$ cat src/rtl/dff_q_debounce.sv
// Debounces the q output of an upstream dff_async_rst. A level change is
// accepted only after it has been stable for STABLE_CYCLES enabled clocks.
module dff_q_debounce #(
  parameter int unsigned STABLE_CYCLES = 4,
  parameter int unsigned CNT_W         = 16,
  parameter logic        INIT_VAL      = 1'b0
) (
  input  logic             clk,
  input  logic             rst,
  input  logic             en,
  input  logic             d_in,
  input  logic             count_clr,
  output logic             q_stable,
  output logic             rise_pulse,
  output logic             fall_pulse,
  output logic             glitch,
  output logic [CNT_W-1:0] edge_count,
  output logic             busy
);

  localparam int unsigned          CntW    = $clog2(STABLE_CYCLES);
  localparam logic [CntW-1:0]      CntLast = CntW'(STABLE_CYCLES - 1);
  localparam logic [CNT_W-1:0]     EdgeMax = '1;

  typedef enum logic {StStable, StChecking} state_e;

  state_e           state_q, state_d;
  logic [CntW-1:0]  cnt_q, cnt_d;
  logic             q_stable_d;
  logic             rise_d, fall_d, glitch_d;
  logic [CNT_W-1:0] edge_count_d;
  logic             accept;

  always_comb begin
    state_d      = state_q;
    cnt_d        = cnt_q;
    q_stable_d   = q_stable;
    rise_d       = 1'b0;
    fall_d       = 1'b0;
    glitch_d     = 1'b0;
    edge_count_d = edge_count;
    accept       = 1'b0;

    if (en) begin
      unique case (state_q)
        StStable: begin
          if (d_in != q_stable) begin
            state_d = StChecking;
            cnt_d   = CntW'(1);
          end
        end
        StChecking: begin
          if (d_in == q_stable) begin
            state_d  = StStable;
            cnt_d    = '0;
            glitch_d = 1'b1;
          end else if (cnt_q == CntLast) begin
            state_d    = StStable;
            cnt_d      = '0;
            q_stable_d = d_in;
            rise_d     = d_in;
            fall_d     = ~d_in;
            accept     = 1'b1;
          end else begin
            cnt_d = cnt_q + 1'b1;
          end
        end
        default: ;
      endcase
    end

    // Clear first, then count, so a coincident accept leaves the counter at 1.
    if (count_clr) begin
      edge_count_d = '0;
    end
    if (accept && (edge_count_d != EdgeMax)) begin
      edge_count_d = edge_count_d + 1'b1;
    end
  end

  always_ff @(posedge clk or negedge rst) begin
    if (!rst) begin
      state_q    <= StStable;
      cnt_q      <= '0;
      q_stable   <= INIT_VAL;
      rise_pulse <= 1'b0;
      fall_pulse <= 1'b0;
      glitch     <= 1'b0;
      edge_count <= '0;
    end else begin
      state_q    <= state_d;
      cnt_q      <= cnt_d;
      q_stable   <= q_stable_d;
      rise_pulse <= rise_d;
      fall_pulse <= fall_d;
      glitch     <= glitch_d;
      edge_count <= edge_count_d;
    end
  end

  // state_q is a flop, so busy is still a registered output.
  assign busy = (state_q == StChecking);

endmodule

$ cat config.mk
export PLATFORM = asap7
export DESIGN_NAME = dff_q_debounce
export DESIGN_NICKNAME = d
export VERILOG_FILES = /design/src/rtl/dff_q_debounce.sv
export SDC_FILE = /design/constraint.sdc
export NUM_CORES = 1
export LEC_CHECK = 0
export BUFFER_PORTS_ARGS = -buffer_cell BUFx2_ASAP7_75t_R
export CAP_MARGIN = 20
export CELL_PAD_IN_SITES_DETAIL_PLACEMENT = 1
export CELL_PAD_IN_SITES_GLOBAL_PLACEMENT = 1
export CORE_ASPECT_RATIO = 0.9
export CORE_MARGIN = 0.75
export CORE_UTILIZATION = 44
export CORNER = WC
export DETAILED_ROUTE_END_ITERATION = 8
export PLACE_DENSITY_LB_ADDON = 0.1
export SLEW_MARGIN = 20
export SYNTH_ARGS = -nofsm -noshare
export SYNTH_HDL_FRONTEND = slang
export SYNTH_SLANG_ARGS = --single-unit
$ cat constraint.sdc
# times in ps, capacitances in fF
create_clock -name clk -period 670 [get_ports clk]
set_clock_uncertainty 10 [all_clocks]
set_input_delay 100.5 -clock clk [delete_from_list [all_inputs] [get_ports clk]]
set_output_delay 100.5 -clock clk [all_outputs]
set_load 1 [all_outputs]
==> results of run 1 <==
## power breakdown
group          leakage, nW  internal (mW)  switching (mW)
sequential            43.3         0.0240         0.00356
combinational          195        0.00790         0.00946
clock                 3.77        0.00475         0.00920
## worst max-delay path: cells and delay by family, from the launching register on
kind / cells / cell delay (ps)
simple gates: 3 / 293
flops: 1 / 125
xor+xnor: 1 / 63
compound gates: 1 / 20
## flip-flops by register name (all words and copies together) (netlist names)
name        count
glitch          1
cnt_q           2
fall_pulse      1
rise_pulse      1
q_stable        1
busy            1
edge_count     16
## layout by cell type (no fill, tap or decap), drive strengths merged
cell,instances
AND2,3
AND3,4
AND5,3
AO21,5
AO32,1
AOI21,1
AOI211,2
BUF,30
DFFASRHQN,23
INV,28
NAND2,2
NOR2,10
NOR3,3
OA211,2
OA31,1
OR2,8
OR3,8
OR4,6
OR5,6
TIEHI,23
XNOR2,13
XOR2,1
## kinds of logic (layout without fill, tap and decap cells)
| family | after synthesis | in the layout | share of synthesized area [%] |
|---|---|---|---|
| compound gates | 12 | 12 | 7.55 |
| xor+xnor | 14 | 14 | 11.5 |
| buf+inv | 35 | 58 | 9.34 |
| flops | 23 | 23 | 44.7 |
| other cells | 1 | 23 | 0.224 |
| simple gates | 53 | 53 | 26.7 |
## layout make-up
cell class,instances,area share [%]
inverters,28,5.23
flip-flops and latches,23,37.3
well taps,46,5.73
multi-input cells,79,38.1
repair buffers,26,8.10
clock buffers,4,1.25
tie cells,23,4.30
## synthesized netlist by cell type (all sizes together)
master     instances  share of area [%]
AND2               3                1.3
AND3               4                1.8
AND5               3                1.8
AO21               5                2.2
AO32               1               0.60
AOI21              1               0.60
AOI211             2                1.8
BUF                7                3.1
DFFASRHQN         23                 45
INV               28                6.3
NAND2              2               0.90
NOR2              10                4.5
NOR3               3                2.5
OA211              2                1.2
OA31               1                1.1
OR2                8                3.6
OR3                8                3.6
OR4                6                3.1
OR5                6                3.6
TIEHI              1               0.22
XNOR2             13                 11
XOR2               1               0.82
## path summary, 6_finish.rpt
path                             endpoint  slack (ps)  cells past startpoint
setup / recovery           edge_count[15]         131                      5
hold / removal              edge_count[3]          31                      1
setup reg to reg           edge_count[15]         131                      5
hold reg to reg            edge_count[15]          81                      1
max in group asynchronous        cnt_q[0]         578                      1
min in group clk                   glitch          55                      2
## per-layer routing
layer | share of wire, % | up-vias | routed length, um | GRT usage, %
M7 | 0 | - | 0 | 0
M6 | 0 | 0 | 0 | 0
M5 | 4.4 | 0 | 16 | 2.78
M4 | 6.1 | 18 | 22 | 2.00
M3 | 51 | 55 | 185 | 15.1
M2 | 38 | 778 | 138 | 15.2
M1 | - | 517 | - | -
==> summary.txt, run 1 <==
Yosys
  – Cell variety after synth: 24
  – Yosys warnings: 1
  – Mean instance size in the synthesized netlist: roughly 0.14 um2
  – Post-synthesis sequential area ratio: about 45%
  – Number of standard cells after synthesis: about 140
  – Post-synthesis register bit count: 23
  – Syn Std Cell Area: between 15 and 20 um2

Placement
  – Routability congestion estimate from global placement: about 0.53
  – Post-Place Setup Slack: between 100 and 150 ps
  – Placed instance count: between 200 and 250
  – PortBufs: 25
  – Total cell area at the placement stage: 23.1 um2
  – Placed wire-length estimate after detailed placement: 286 um

Clocking
  – Number of buffers created by CTS: 3
  – Clk sink count: 23
  – Longest Clk Path Bufs: 2
  – Clock transition at path regs: approximately 60 ps
  – # Post-CTS Setup Buffers: 0
  – CTS tree: done
  – Number of hold buffers added after cts: 0
  – Post-cts resize count: 0
  – Cell at the root of the clock tree: BUFx2
  – Total number of H-tree levels: 1
  – Insertion delay of the later-clocked pin in the worst-skew pair: around 71 ps

Global route
  – First-pass GRT wire length: roughly 600 um
  – Number of global-route vias before repair: 1360
  – Pin count of the biggest net entering global routing: 24
  – GRT Util Overall: just over 7%
  – Aggregate global routing overflow: 0

Job
  – Max-cap violation count: 0

Routing
  – Via total after detailed routing: between 1000 and 1500
  – Total Wirelength: around 360 um
  – Detailed-route DRC error count: 0
  – DR WL/cell: about 1.6 um
  – Count of TritonRoute iterations in the first routing pass: 2
  – Via/cell ratio: between 5 and 6
  – Number of DRC violations after detailed-routing iteration 0: 19
  – Remaining antenna violation count: 0

Layout
  – Storage cell area: ~8.7 um2
  – Area added between synthesis and finish: 20.0%
  – Post-route design area: around 23 um2
  – Antenna Cells: 0
  – Share of post-route cells with drive strength above 1: 31.7%
  – Multi-input combinational cell area: about 8.9 um2
  – Final Core Density: 54.1%
  – Final standard cell count with taps included and fillers excluded: between 200 and 250
  – Final Net Count: between 150 and 200
  – Filler cells: 325

Floorplan
  – Core footprint: 43.3 um2
  – Starting utilization of the core area: approximately 45%
  – Total die area: ~67 um2
  – Die width: about 8.5 um
  – Number of cell rows: 23
  – Top-level I/O count: 26
  – Die span in y: about 8 um

Worst setup path
  – Critical-path maximum fanout: 9
  – Crit-path max cell delay: about 120 ps
  – CP endpoint kind: flip-flop
  – Ordered list of cells on the worst path: XOR2x2, OR5x1, OR5x1, OR5x1, AOI21x1
  – Slowest library cell on the worst path: DFFASRHQNx1
  – Source of the worst register-to-register timing path: q_stable
  – Startpoint class of the critical path: flip-flop
  – Class of the most critical setup path: flip-flop to flip-flop
  – Crit path required time: ~700 ps
  – Start point of the critical path: q_stable
  – Critical path data arrival time: about 570 ps
  – Most used cell along the critical path: OR5x1

Timing
  – Final setup vio count: 0
  – Setup repair after global routing missed its margin: no
  – Worst Max-Slew Pin Slew: approximately 150 ps
  – Worst hold slack: between 30 and 40 ps
  – Number of pins with negative max-slew slack in the final report: 0
  – Achievable frequency: ~1900 MHz
  – Final total negative setup slack: 0 ps
  – Final critical-path share of the clock period: roughly four fifths
  – Relative max-transition margin: a little over half
  – Final number of hold-violating endpoints: 0
  – Final worst slack: roughly 130 ps
  – Clock period minus final worst setup slack: approximately 540 ps

Power and ir drop
  – Leakage power: between 200 and 250 nW
  – Pwr dens: around 2500 nW/um2
  – Power consumption: around 0.059 mW
  – Peak supply drop: roughly 1.2 mV

Hold path
  – Path class of the lowest-slack min-delay path: input port to asynchronous set/reset pin

Outcome
  – Outcome: finished, final reports clean
Power figures use the tool's default switching activity.
==> inputs of run 2 (changes only) <==
--- a/config.mk
+++ b/config.mk
@@ -11,7 +11,7 @@
 export CELL_PAD_IN_SITES_GLOBAL_PLACEMENT = 1
 export CORE_ASPECT_RATIO = 0.9
 export CORE_MARGIN = 0.75
-export CORE_UTILIZATION = 44
+export CORE_UTILIZATION = 40
 export CORNER = WC
 export DETAILED_ROUTE_END_ITERATION = 8
 export PLACE_DENSITY_LB_ADDON = 0.1
==> constraint.sdc (replaced) <==
# times in ps, capacitances in fF
create_clock -name clk -period 460 [get_ports clk]
set_clock_uncertainty 10 [all_clocks]
set_input_delay 69 -clock clk [delete_from_list [all_inputs] [get_ports clk]]
set_output_delay 69 -clock clk [all_outputs]
set_load 1 [all_outputs]
==> summary.txt, run 2 (synthesis results as in run 1) <==
Floorplan
  – Die span in y: 8.13 um (+4.0%)
  – Top-level I/O count: 26 (unchanged)
  – Starting utilization of the core area: 41.0% (-4.1 points)
  – Number of cell rows: 24 (+4.3%)
  – Core footprint: 47.6 um2 (+10%)
  – Total die area: 72.0 um2 (+8.1%)
  – Die width: 8.86 um (+4.0%)

Layout
  – Multi-input combinational cell area: 8.92 um2 (unchanged)
  – Top flop regs: edge_count (16), cnt_q (2)
  – Share of post-route cells with drive strength above 1: 39.6% (+7.9 points)
  – Filler cells: 360 (+11%)
  – Most used cells in the layout excluding fill and tap cells: BUFx2, INVx1, DFFASRHQNx1, TIEHIx1, XNOR2x2
  – Final Net Count: 213 (+13%)
  – Area added between synthesis and finish: 30.4%
  – Flip-flop count of the largest register, all copies and words added: 16 (unchanged)
  – Most frequent standard cell in the layout excluding fill and tap cells: BUFx2
  – Antenna Cells: 0 (unchanged)
  – Storage cell area: 8.72 um2 (unchanged)
  – Register with the highest flop count: edge_count

Global route
  – Aggregate global routing overflow: 0 (unchanged)
  – Pin count of the biggest net entering global routing: 24 (unchanged)
  – Number of global-route vias before repair: 1496 (+10%)
  – First-pass GRT wire length: 693 um (+16%)
  – GRT Util Overall: 7.63% (+0.40 points)

Placement
  – Routability congestion estimate from global placement: 0.540 (+1.1%)
  – PortBufs: 25 (unchanged)
  – Post-Place Setup Slack: -2.80 ps (-123 ps)
  – Placed wire-length estimate after detailed placement: 323 um (+13%)

Routing
  – DR WL/cell: 1.57 um (-1.0%)
  – Total Wirelength: 400 um (+10%)
  – Via total after detailed routing: 1431 (+4.6%)
  – M2 Wirelength: 155 um (+12%)
  – M4 wire length: 27 um (+23%)
  – Remaining antenna violation count: 0 (unchanged)
  – Detailed-route DRC error count: 0 (unchanged)
  – Via/cell ratio: 5.61 (-6.1%)
  – Count of TritonRoute iterations in the first routing pass: 3 (+1)
  – Number of DRC violations after detailed-routing iteration 0: 5 (-14)
  – WL M3: 201 um (+8.6%)

Clocking
  – Clk sink count: 23 (unchanged)
  – Total number of H-tree levels: 1 (unchanged)
  – CTS tree: done
  – Number of buffers created by CTS: 3 (unchanged)
  – Clock transition at path regs: 62 ps (+3 ps)
  – Insertion delay of the later-clocked pin in the worst-skew pair: 72 ps (about the same)
  – Cell at the root of the clock tree: BUFx2
  – Longest Clk Path Bufs: 2 (unchanged)

Timing
  – Relative max-transition margin: 51.8% (-0.59 points)
  – Final worst slack: 3.96 ps (-127 ps)
  – Final critical-path share of the clock period: 99.1% (+19 points)
  – Final total negative setup slack: 0 ps (unchanged)
  – Clock period minus final worst setup slack: 456 ps (-82.9 ps)
  – Final number of hold-violating endpoints: 0 (unchanged)
  – Achievable frequency: 2190 MHz (+18%)
  – Final setup vio count: 0 (unchanged)
  – Setup repair after global routing missed its margin: yes
  – Worst Max-Slew Pin Slew: 154 ps (+1.89 ps)
  – Number of pins with negative max-slew slack in the final report: 0 (unchanged)

Power and ir drop
  – Pwr dens: 3860 nW/um2 (+53%)
  – Power consumption: 0.0983 mW (+66%)
  – Peak supply drop: 1.05 mV (-14%)
  – Leakage power: 283 nW (+17%)

Worst setup path
  – Critical-path maximum fanout: 6 (-3)
  – Class of the most critical setup path: flip-flop to flip-flop
  – CP endpoint kind: flip-flop
  – Crit path required time: 504 ps (-200 ps)
  – Critical path data arrival time: 500 ps (-72 ps)
  – Startpoint class of the critical path: flip-flop

Outcome
  – Outcome: finished, final reports clean

Job
  – Max-cap violation count: 0 (unchanged)

Hold path
  – Path class of the lowest-slack min-delay path: input port to asynchronous set/reset pin
==> run 2: cell types whose count changed in the layout (fill, tap and decap cells not counted) <==
cell | previous run | this run
BUFx2 | 30 | 50
BUFx6f | 0 | 1
BUFx3 | 0 | 2
BUFx10 | 0 | 1
==> run 2: area by class of cell <==
type,instances,share of cell area (%)
clock buffer,4,1.66
inverter,28,4.81
multi-input combinational,79,35.1
sequential,23,34.3
tap,48,5.50
tie,23,3.95
timing repair buffer,50,14.7
==> run 2: path summary, 6_finish.rpt <==
path	from	to	slack [ps]	cells after the start
min in group clk	en	cnt_q[1]	42	4
min	rst	edge_count[3]	21	2
max in group asynchronous	rst	edge_count[10]	378	2
min reg2reg	edge_count[15]	edge_count[15]	80	1
max	q_stable	edge_count[10]	4	6
max reg2reg	q_stable	edge_count[10]	4	6
==> run 2: power by group <==
| part | internal [mW] | switching (mW) |
|---|---|---|
| clock network | 0.0124 | 0.0142 |
| registers | 0.0349 | 0.00267 |
| logic | 0.0158 | 0.0180 |
| total | 0.0631 | 0.0349 |
==> run 2: repair_timing <==
| item | in CTS | in global routing |
|---|---|---|
| setup buffers | 1 | 4 |
| pin swaps | 1 | 3 |
| hold endpoints to repair | 2 | 0 |
| resized for setup | 1 | 1 |
| cloned | 0 | 0 |
| hold buffers | 1 | 0 |
| endpoints found under the setup margin | 6 | 5 |
==> run 2: stage by stage <==
step	utilization [%]	area [um2]	std cells	hold WS, ps
floorplan	-	20.5	160	30.8
global placement	51.4	24.5	245	81.2
detailed placement	51.4	24.5	245	82.9
CTS	52.8	25.1	251	22.8
global route	53.5	25.4	255	21.8
finish	53.5	25.4	255	20.6
==> run 2: critical path: stages (launching register included) <==
cell,delay [ps]
DFFASRHQNx1,113
XOR2x2,50
OR5x1,78
BUFx3,43
OR5x1,69
XNOR2x2,46
AND2x2,28
==> run 2: metal layers <==
layer / vias to the layer above / global-route usage [%] / part of all wire, %
M3: 69 / 16.0 / 50
M5: 0 / 2.33 / 3.5
M4: 19 / 1.80 / 6.8
M1: 565 / - / -
M2: 778 / 16.7 / 39
M6: 0 / 0 / 0
M7: - / 0 / 0
==> inputs of run 3 (changes only) <==
--- a/config.mk
+++ b/config.mk
@@ -7,14 +7,12 @@
 export LEC_CHECK = 0
 export BUFFER_PORTS_ARGS = -buffer_cell BUFx2_ASAP7_75t_R
 export CAP_MARGIN = 20
-export CELL_PAD_IN_SITES_DETAIL_PLACEMENT = 1
-export CELL_PAD_IN_SITES_GLOBAL_PLACEMENT = 1
 export CORE_ASPECT_RATIO = 0.9
 export CORE_MARGIN = 0.75
-export CORE_UTILIZATION = 40
+export CORE_UTILIZATION = 45
 export CORNER = WC
 export DETAILED_ROUTE_END_ITERATION = 8
-export PLACE_DENSITY_LB_ADDON = 0.1
+export PLACE_DENSITY = 0.7
 export SLEW_MARGIN = 20
 export SYNTH_ARGS = -nofsm -noshare
 export SYNTH_HDL_FRONTEND = slang
==> summary.txt, run 3 (synthesis results as in run 1) <==
Clocking
  – Cell at the root of the clock tree: BUFx2
  – Clock transition at path regs: 61 ps (about the same)
  – Longest Clk Path Bufs: 2 (unchanged)
  – Insertion delay of the later-clocked pin in the worst-skew pair: 72 ps (about the same)
  – Number of buffers created by CTS: 3 (unchanged)
  – CTS tree: done
  – Clk sink count: 23 (unchanged)
  – Total number of H-tree levels: 1 (unchanged)

Global route
  – Aggregate global routing overflow: 0 (unchanged)
  – GRT Util Overall: 7.21% (-0.42 points)
  – Number of global-route vias before repair: 1388 (-7.2%)
  – First-pass GRT wire length: 596 um (-14%)
  – Pin count of the biggest net entering global routing: 24 (unchanged)

Worst setup path
  – Startpoint class of the critical path: flip-flop
  – Start point of the critical path: q_stable
  – Reg2Reg Depth: 5 (-1)
  – Most used cell along the critical path: OR5x1
  – Crit path required time: 498 ps (-6 ps)
  – Ordered list of cells on the worst path: XOR2x2, OR5x1, OR5x1, OR3x1, XNOR2x2
  – Critical-path maximum fanout: 4 (-2)
  – Worst reg2reg setup slack: -0.7 ps (-5 ps)
  – Slowest library cell on the worst path: DFFASRHQNx1
  – Critical path data arrival time: 499 ps (-2 ps)
  – Endpoint of the most critical setup path: edge_count[13]
  – CP endpoint kind: flip-flop
  – Crit-path max cell delay: 111 ps (-2 ps)
  – Class of the most critical setup path: flip-flop to flip-flop
  – Source of the worst register-to-register timing path: q_stable
  – Endpoint of the most critical register-to-register path: edge_count[13]

Floorplan
  – Die span in y: 7.75 um (-4.7%)
  – Starting utilization of the core area: 47.5% (+6.5 points)
  – Number of cell rows: 22 (-8.3%)
  – Die width: 8.44 um (-4.8%)
  – Total die area: 65.4 um2 (-9.2%)
  – Top-level I/O count: 26 (unchanged)
  – Core footprint: 41.1 um2 (-14%)

Placement
  – Routability congestion estimate from global placement: 0.500 (-7.4%)
  – PortBufs: 25 (unchanged)
  – Placed wire-length estimate after detailed placement: 271 um (-16%)
  – Total cell area at the placement stage: 24.4 um2 (-0.18%)
  – Placed instance count: 242 (-1.2%)
  – Post-Place Setup Slack: -5.62 ps (-2.82 ps)

Job
  – Max-cap violation count: 0 (unchanged)

Timing
  – Final total negative setup slack: -0.737 ps (-0.737 ps)
  – Relative max-transition margin: 51.6% (-0.22 points)
  – Worst Max-Slew Pin Slew: 155 ps (+0.694 ps)
  – Final number of hold-violating endpoints: 0 (unchanged)
  – Final setup vio count: 1 (+1)
  – Setup repair after global routing missed its margin: yes
  – Final worst slack: -0.737 ps (-4.69 ps)
  – Final critical-path share of the clock period: 100% (+1.0 points)
  – Clock period minus final worst setup slack: 461 ps (+4.69 ps)
  – Number of pins with negative max-slew slack in the final report: 0 (unchanged)
  – Achievable frequency: 2170 MHz (-1.0%)

Outcome
  – Violations in the final reports: negative setup slack
  – Outcome: complete, but fails checks

Layout
  – Antenna Cells: 0 (unchanged)
  – Top flop regs: edge_count (16), cnt_q (2)
  – Final Core Density: 61.5% (+8.0 points)
  – Filler cells: 230 (-36%)
  – Area added between synthesis and finish: 29.4%
  – Share of post-route cells with drive strength above 1: 39.6% (unchanged)
  – Final standard cell count with taps included and fillers excluded: 251 (-1.6%)
  – Most used cells in the layout excluding fill and tap cells: BUFx2, INVx1, DFFASRHQNx1, TIEHIx1, XNOR2x2
  – Flip-flop count of the largest register, all copies and words added: 16 (unchanged)
  – Register with the highest flop count: edge_count
  – Post-route design area: 25.3 um2 (-0.74%)
  – Final Net Count: 213 (unchanged)
  – Most frequent standard cell in the layout excluding fill and tap cells: BUFx2

Power and ir drop
  – Share of total power consumed by net switching: 34.9% (-0.60 points)
  – Pwr dens: 3860 nW/um2 (about the same)
  – Reported net switching power: 0.0341 mW (-2.5%)
  – Leakage power: 280 nW (-1.1%)
  – Logic pwr share: 34.6% (about the same)
  – Peak supply drop: 2.06 mV (+96%)
  – Register share of total power: 38.3% (about the same)
  – Internal power component: 0.0632 mW (+0.13%)
  – Portion of total power attributed to the clock network: 27.1% (about the same)

Routing
  – Via total after detailed routing: 1468 (+2.6%)
  – DR WL/cell: 1.42 um (-9.6%)
  – M4 wire length: 25 um (-7.4%)
  – Count of TritonRoute iterations in the first routing pass: 2 (-1)
  – WL M3: 176 um (-12%)
  – Total Wirelength: 356 um (-11%)
  – Detailed-route DRC error count: 0 (unchanged)
  – Number of DRC violations after detailed-routing iteration 0: 50 (+45)
  – Remaining antenna violation count: 0 (unchanged)
  – Via/cell ratio: 5.85 (+4.2%)
  – M2 Wirelength: 140 um (-9.7%)

Hold path
  – Path class of the lowest-slack min-delay path: input port to asynchronous set/reset pin
==> run 3: area by class of cell <==
cell class                 count  area (um2)  area share, %
inverter                      28        1.22           4.85
clock buffer                   4       0.423           1.67
multi-input combinational     79        8.92           35.3
tap                           44        1.28           5.08
timing repair buffer          50        3.67           14.5
sequential                    23        8.72           34.5
tie                           23        1.01           3.98
==> run 3: metrics by stage <==
step           hold slack (ps)  total power, mW
3_5_place_dp              84.1           0.0713
6_report                  21.5           0.0975
2_1_floorplan             30.8           0.0615
3_3_place_gp              81.6           0.0704
4_1_cts                   22.3           0.0976
5_1_grt                   21.6            0.101
==> run 3: how the worst min path moves through the flow <==
stage | end | slack, ps | cells past startpoint
finish | edge_count[11] | 21 | 2
global route | edge_count[7] | 22 | 2
CTS | edge_count[9] | 22 | 2
detailed placement | edge_count[15] | 84 | 1
global placement | edge_count[15] | 82 | 1
floorplan | busy | 31 | 0
==> run 3: power groups by stage <==
stage | Combinational [mW] | Sequential, mW | Clock (mW)
after global routing | 0.0356 | 0.0377 | 0.0282
after detailed placement | 0.0330 | 0.0383 | 0
final | 0.0338 | 0.0373 | 0.0264
after global placement | 0.0321 | 0.0383 | 0
after floorplan | 0.0211 | 0.0404 | 0
after CTS | 0.0333 | 0.0373 | 0.0269
==> run 3: worst max-delay path: cells and delay by family, from the launching register on <==
| kind | cells | cell delay, ps |
|---|---|---|
| xor+xnor | 2 | 94 |
| flops | 1 | 111 |
| simple gates | 3 | 221 |
==> run 3: what timing repair did <==
action,in CTS,in global routing
hold buffers,1,0
setup buffers,1,3
pin swaps,1,2
gates resized for setup,1,1
endpoints found under the hold margin,3,0
setup endpoints to repair,5,6
==> run 3: routing by layer <==
| layer | share of wire, % | vias up | track usage (%) |
|---|---|---|---|
| M6 | 0 | 0 | 0 |
| M5 | 3.9 | 0 | 2.67 |
| M2 | 39 | 813 | 16.6 |
| M7 | 0 | - | 0 |
| M1 | - | 565 | - |
| M4 | 7.0 | 19 | 1.57 |
| M3 | 49 | 71 | 14.4 |
